--- src/rtl/alu_mult_seq.sv ---
// alu_mult_seq: sequential shift-add unsigned multiplier issuing one ADDU per step to an external ALU.
// Optional MULT_EARLY_TERM_EN stops as soon as the remaining multiplier bits are all zero.
`ifndef W_CPU
`define W_CPU 32
`endif
`ifndef W_OPCODE
`define W_OPCODE 4
`endif
`ifndef ADDU
`define ADDU 4'd1
`endif
module alu_mult_seq #(
   parameter int W     = `W_CPU,
   parameter int CNT_W = 6
) (
   input  logic                 clk,
   input  logic                 rst_n,
   input  logic                 req_valid,
   output logic                 req_ready,
   input  logic [W-1:0]         req_a,
   input  logic [W-1:0]         req_b,
   output logic                 resp_valid,
   input  logic                 resp_ready,
   output logic [W-1:0]         hi,
   output logic [W-1:0]         lo,
   output logic [`W_OPCODE-1:0] alu_op,
   output logic [W-1:0]         alu_a,
   output logic [W-1:0]         alu_b,
   input  logic [W-1:0]         alu_r,
   input  logic                 alu_carry
);
   typedef enum logic [1:0] {IDLE, CALC, DONE} state_t;
   state_t state, state_nxt;
   // top bit of the 2W+1 product register is always zero after a shift, so it is not stored
   logic [2*W-1:0] p, p_nxt, prod;
   logic [W-1:0] mcand;
   logic [CNT_W-1:0] cnt;
   logic last;
   assign req_ready  = state == IDLE;
   assign resp_valid = state == DONE;
   assign alu_op     = `ADDU;
   assign alu_a      = state == CALC ? p[2*W-1:W] : '0;
   assign alu_b      = (state == CALC && p[0]) ? mcand : '0;
   assign p_nxt      = {alu_carry, alu_r, p[W-1:1]};
`ifdef MULT_EARLY_TERM_EN
   // unconsumed multiplier bits sit in the low W-1-cnt bits of the shifted register
   assign last = (p_nxt[W-1:0] << (cnt + 1'b1)) == '0;
   assign prod = p_nxt >> (CNT_W'(W - 1) - cnt);
`else
   assign last = cnt == CNT_W'(W - 1);
   assign prod = p_nxt;
`endif
   always_ff @(posedge clk or negedge rst_n)
      if (!rst_n) state <= IDLE;
      else state <= state_nxt;
   always_comb begin
      state_nxt = state;
      if (state == IDLE && req_valid) state_nxt = CALC;
      if (state == CALC && last) state_nxt = DONE;
      if (state == DONE && resp_ready) state_nxt = IDLE;
   end
   always_ff @(posedge clk or negedge rst_n)
      if (!rst_n) begin
         p     <= '0;
         mcand <= '0;
         cnt   <= '0;
         hi    <= '0;
         lo    <= '0;
      end else if (req_valid && req_ready) begin
         p     <= {{W{1'b0}}, req_b};
         mcand <= req_a;
         cnt   <= '0;
      end else if (state == CALC) begin
         p   <= p_nxt;
         cnt <= cnt + 1'b1;
         if (last) {hi, lo} <= prod;
      end
endmodule

--- config.mk ---
export PLATFORM = asap7
export DESIGN_NAME = alu_mult_seq
export DESIGN_NICKNAME = d
export VERILOG_FILES = /design/src/rtl/alu_mult_seq.sv
export SDC_FILE = /design/constraint.sdc
export NUM_CORES = 1
export LEC_CHECK = 0
export BUFFER_PORTS_ARGS = -buffer_cell BUFx4_ASAP7_75t_R
export CAP_MARGIN = 20
export CORE_MARGIN = 0.5
export CORE_UTILIZATION = 50
export CORNER = BC
export CTS_BUF_LIST = BUFx2_ASAP7_75t_R
export CTS_CLUSTER_DIAMETER = 5
export DETAILED_ROUTE_END_ITERATION = 7
export GPL_TIMING_DRIVEN = 0
export PLACE_DENSITY = 0.78
export SETUP_SLACK_MARGIN = 20.0
export SYNTH_ARGS = -nofsm -noshare
export SYNTH_HDL_FRONTEND = slang
export SYNTH_SLANG_ARGS = --single-unit
--- constraint.sdc ---
# times in ps, capacitances in fF
create_clock -name clk -period 490 [get_ports clk]
set_input_delay 73.5 -clock clk [delete_from_list [all_inputs] [get_ports clk]]
set_output_delay 73.5 -clock clk [all_outputs]
set_load 10 [all_outputs]
==> impl_metrics.json <==
{
  "drt-initial-drc-count": 107,
  "syn2layout_area_growth_pct": 32.8,
  "fp-row-count": 55,
  "leakagePower_nw": 75.0,
  "gp_congestion": 0.577,
  "setup_viol": 0,
  "end_kind": "output port",
  "dp_hpwl_mm": 1.85,
  "drt-total-wl_mm": 2.46,
  "synth_fa_ha_area_frac": 0,
  "grt_max_degree": 67,
  "yosysUniqueCellTypes": 32,
  "path_cells": "INVx1 -> OR3x1 -> BUFx2 -> BUFx2 -> NOR2x1 -> BUFx4",
  "reg2regPathDepth": 6,
  "insertion_delay_ps": 61,
  "p_clk_frac": 0.080,
  "pin_count": 235,
  "arrival_ps": 256,
  "multi_input_area_sq_um": 41.1,
  "portBuffers": 230,
  "crit_type": "reg -> out",
  "p_comb_frac": 0.622,
  "yosys.area_share.simple": 0.167,
  "synthXorXnorAreaFrac": 0.00140,
  "worst_slew_pin_slew_ps": 143,
  "cts.sinks": 168,
  "core_sq_um": 224,
  "overflow": 0,
  "syn_inst": 750,
  "p_int_mw": 1.64,
  "root_buffer": "BUFx2",
  "cts_setup_buffers": 0,
  "critPathSlowestCell": "DFFASRHQNx1",
  "fin_skew_ps": 5.68,
  "fill_cells": 1224,
  "post_cts_resized": 0,
  "worstPathMaxFanout": 10,
  "die_x_um": 16.1,
  "ctsHoldBuffers": 0,
  "cp-start-kind": "register",
  "finalPower_mw": 3.21,
  "ys_seq_area_frac": 0.556,
  "register_area_sq_um": 63.7,
  "vias_per_cell": 6.54,
  "final_nets": 1272,
  "path_common_cell": "BUFx2",
  "period_needed_ps": 330,
  "ys_warn_count": 1,
  "ys_async_sr_fraction": 1.00,
  "clockBufferDepth": 2,
  "crit_path_start": "state[1]$_DFFE_PN0P_",
  "whs_ps": 12.7,
  "final_core_utilization": 0.680,
  "slowest_delay_ps": 62,
  "critPathTopFamily": "buffers and inverters",
  "worstSetupEndpoint": "alu_b[5]",
  "cts_tree": "done",
  "vdd_ir_drop_max_mv": 6.01,
  "worst-path-stages": 6,
  "die_h_um": 16.1,
  "outcome": "complete, no violations",
  "drive_above_1_share": 0.366,
  "synth_comb_area_leader": "compound AO/OA/AOI/OAI gates",
  "hp-class": "in -> async",
  "timing.setup.tns_ps": 0,
  "initial_core_util": 0.512,
  "track_usage": 0.115,
  "rsz0062_at_grt": "false",
  "synth_seq_cells": 168,
  "yosysTopAreaCell": "DFFASRHQNx1",
  "finalHoldViolations": 0,
  "via_count": 8467,
  "diodes": 0,
  "p_per_area_nw_per_um2": 21100,
  "slew_violations": 0,
  "syn_area_sq_um": 114,
  "rrSetupSlack_ps": 282,
  "synth_most_common_cell": "DFFASRHQNx1",
  "cap_violations": 0,
  "numCtsBuffers": 17,
  "ys.flop_type": "DFFASRHQNx1",
  "synth_common_cells": "DFFASRHQNx1, INVx1, NOR2x1",
  "finalCritPeriodShare": 0.673,
  "p_seq_frac": 0.298,
  "rr_startpoint": "cnt[0]$_DFFE_PN0P_",
  "grt_pass1_wl_mm": 3.88,
  "required_ps": 417,
  "synth_compound_area_frac": 0.191,
  "r2r-end": "lo[27]$_DFFE_PN0P_",
  "fmax_ghz": 3.03,
  "drt-wirelength-per-cell_um": 1.90,
  "crit_buf_inv": 4,
  "p_sw_mw": 1.57,
  "slew-limit-headroom": 0.552,
  "clk_pin_slew_ps": 34,
  "htreeDepth": 4,
  "grt_pass1_vias": 7800,
  "drtPass1Iterations": 4,
  "antenna_left": 0,
  "netlist.area_leader.share": 0.556,
  "die_area_sq_um": 260,
  "yosys-top-cells-area": "DFFASRHQNx1, NOR2x1, AO21x1",
  "netSwitchingFraction": 0.489,
  "syn_area_per_cell_sq_um": 0.153,
  "drc": 0
}
## flip-flops by register name, summed over array words and instances (netlist names)
name	cells
hi	32
p	64
state	2
mcand	32
lo	32
cnt	6
## power by group through the flow
stage	combinational (mW)	sequential, mW	clock [mW]
global route	2.05	0.969	0.274
global placement	1.99	0.972	0
CTS	2.00	0.958	0.260
detailed placement	1.99	0.974	0
floorplan	1.51	0.958	0
finish	2.00	0.958	0.256
## kinds of logic after synthesis
family                 Yosys count
AO/OA/AOI/OAI                  205
XOR/XNOR                         1
buffers and inverters          161
flip-flops                     168
other                            2
AND/OR/NAND/NOR                213
## how the worst min path moves through the flow
stage,start,to,cells after the start
after floorplan,p[0]$_DFFE_PN0P_,p[0]$_DFFE_PN0P_,1
after global placement,p[0]$_DFFE_PN0P_,p[0]$_DFFE_PN0P_,1
after detailed placement,p[0]$_DFFE_PN0P_,p[0]$_DFFE_PN0P_,1
after CTS,resp_ready,state[1]$_DFFE_PN0P_,2
after global routing,rst_n,hi[7]$_DFFE_PN0P_,1
final,rst_n,hi[7]$_DFFE_PN0P_,1
## metal layers
layer  part of all wire  wire [um]  up-vias  global-route usage
M7                    0          0        -                   0
M6                    0          0        0                   0
M5                0.047        115        0              0.0403
M4                 0.14        349      138              0.0557
M3                 0.47       1160      647               0.216
M2                 0.34        839     4559               0.262
M1                    -          -     3123                   -
## final cells by class
class	instances	area share
buffer	61	0.0339
clock buffer	20	0.00959
clock inverter	12	0.00901
inverter	100	0.0291
multi-input combinational	419	0.270
sequential	168	0.419
tap	110	0.0211
tie	172	0.0495
timing repair buffer	232	0.159
## layout by cell type (no fill, tap or decap), types with 2 or more instances in the layout
master / synthesis / routed
AND2x2: 36 / 36
AND3x1: 33 / 33
AO21x1: 72 / 72
AO21x2: 30 / 30
AO32x1: 32 / 32
AOI22x1: 33 / 33
BUFx16f: 0 / 2
BUFx2: 48 / 68
BUFx3: 4 / 4
BUFx4: 0 / 230
BUFx4f: 4 / 4
BUFx6f: 4 / 4
CKINVDCx5p33: 0 / 2
DFFASRHQNx1: 168 / 168
INVx1: 99 / 99
INVx2: 0 / 4
INVx3: 0 / 2
INVx4: 0 / 4
NAND2x1: 33 / 33
NOR2x1: 98 / 98
OA21x2: 34 / 34
OAI21x1: 2 / 2
OR2x2: 2 / 2
OR3x1: 3 / 3
OR4x1: 2 / 2
TIEHIx1: 1 / 169
TIELOx1: 1 / 3
## stage by stage
stage                     cells  instance area [sq um]  setup slack, ps
after floorplan             920                    122              241
after global placement     1260                    149              228
after CTS                  1294                    152              157
final                      1294                    152              160
after detailed placement   1262                    149              229
after global routing       1294                    152              145
No activity file was read; power rests on OpenSTA's default activity.
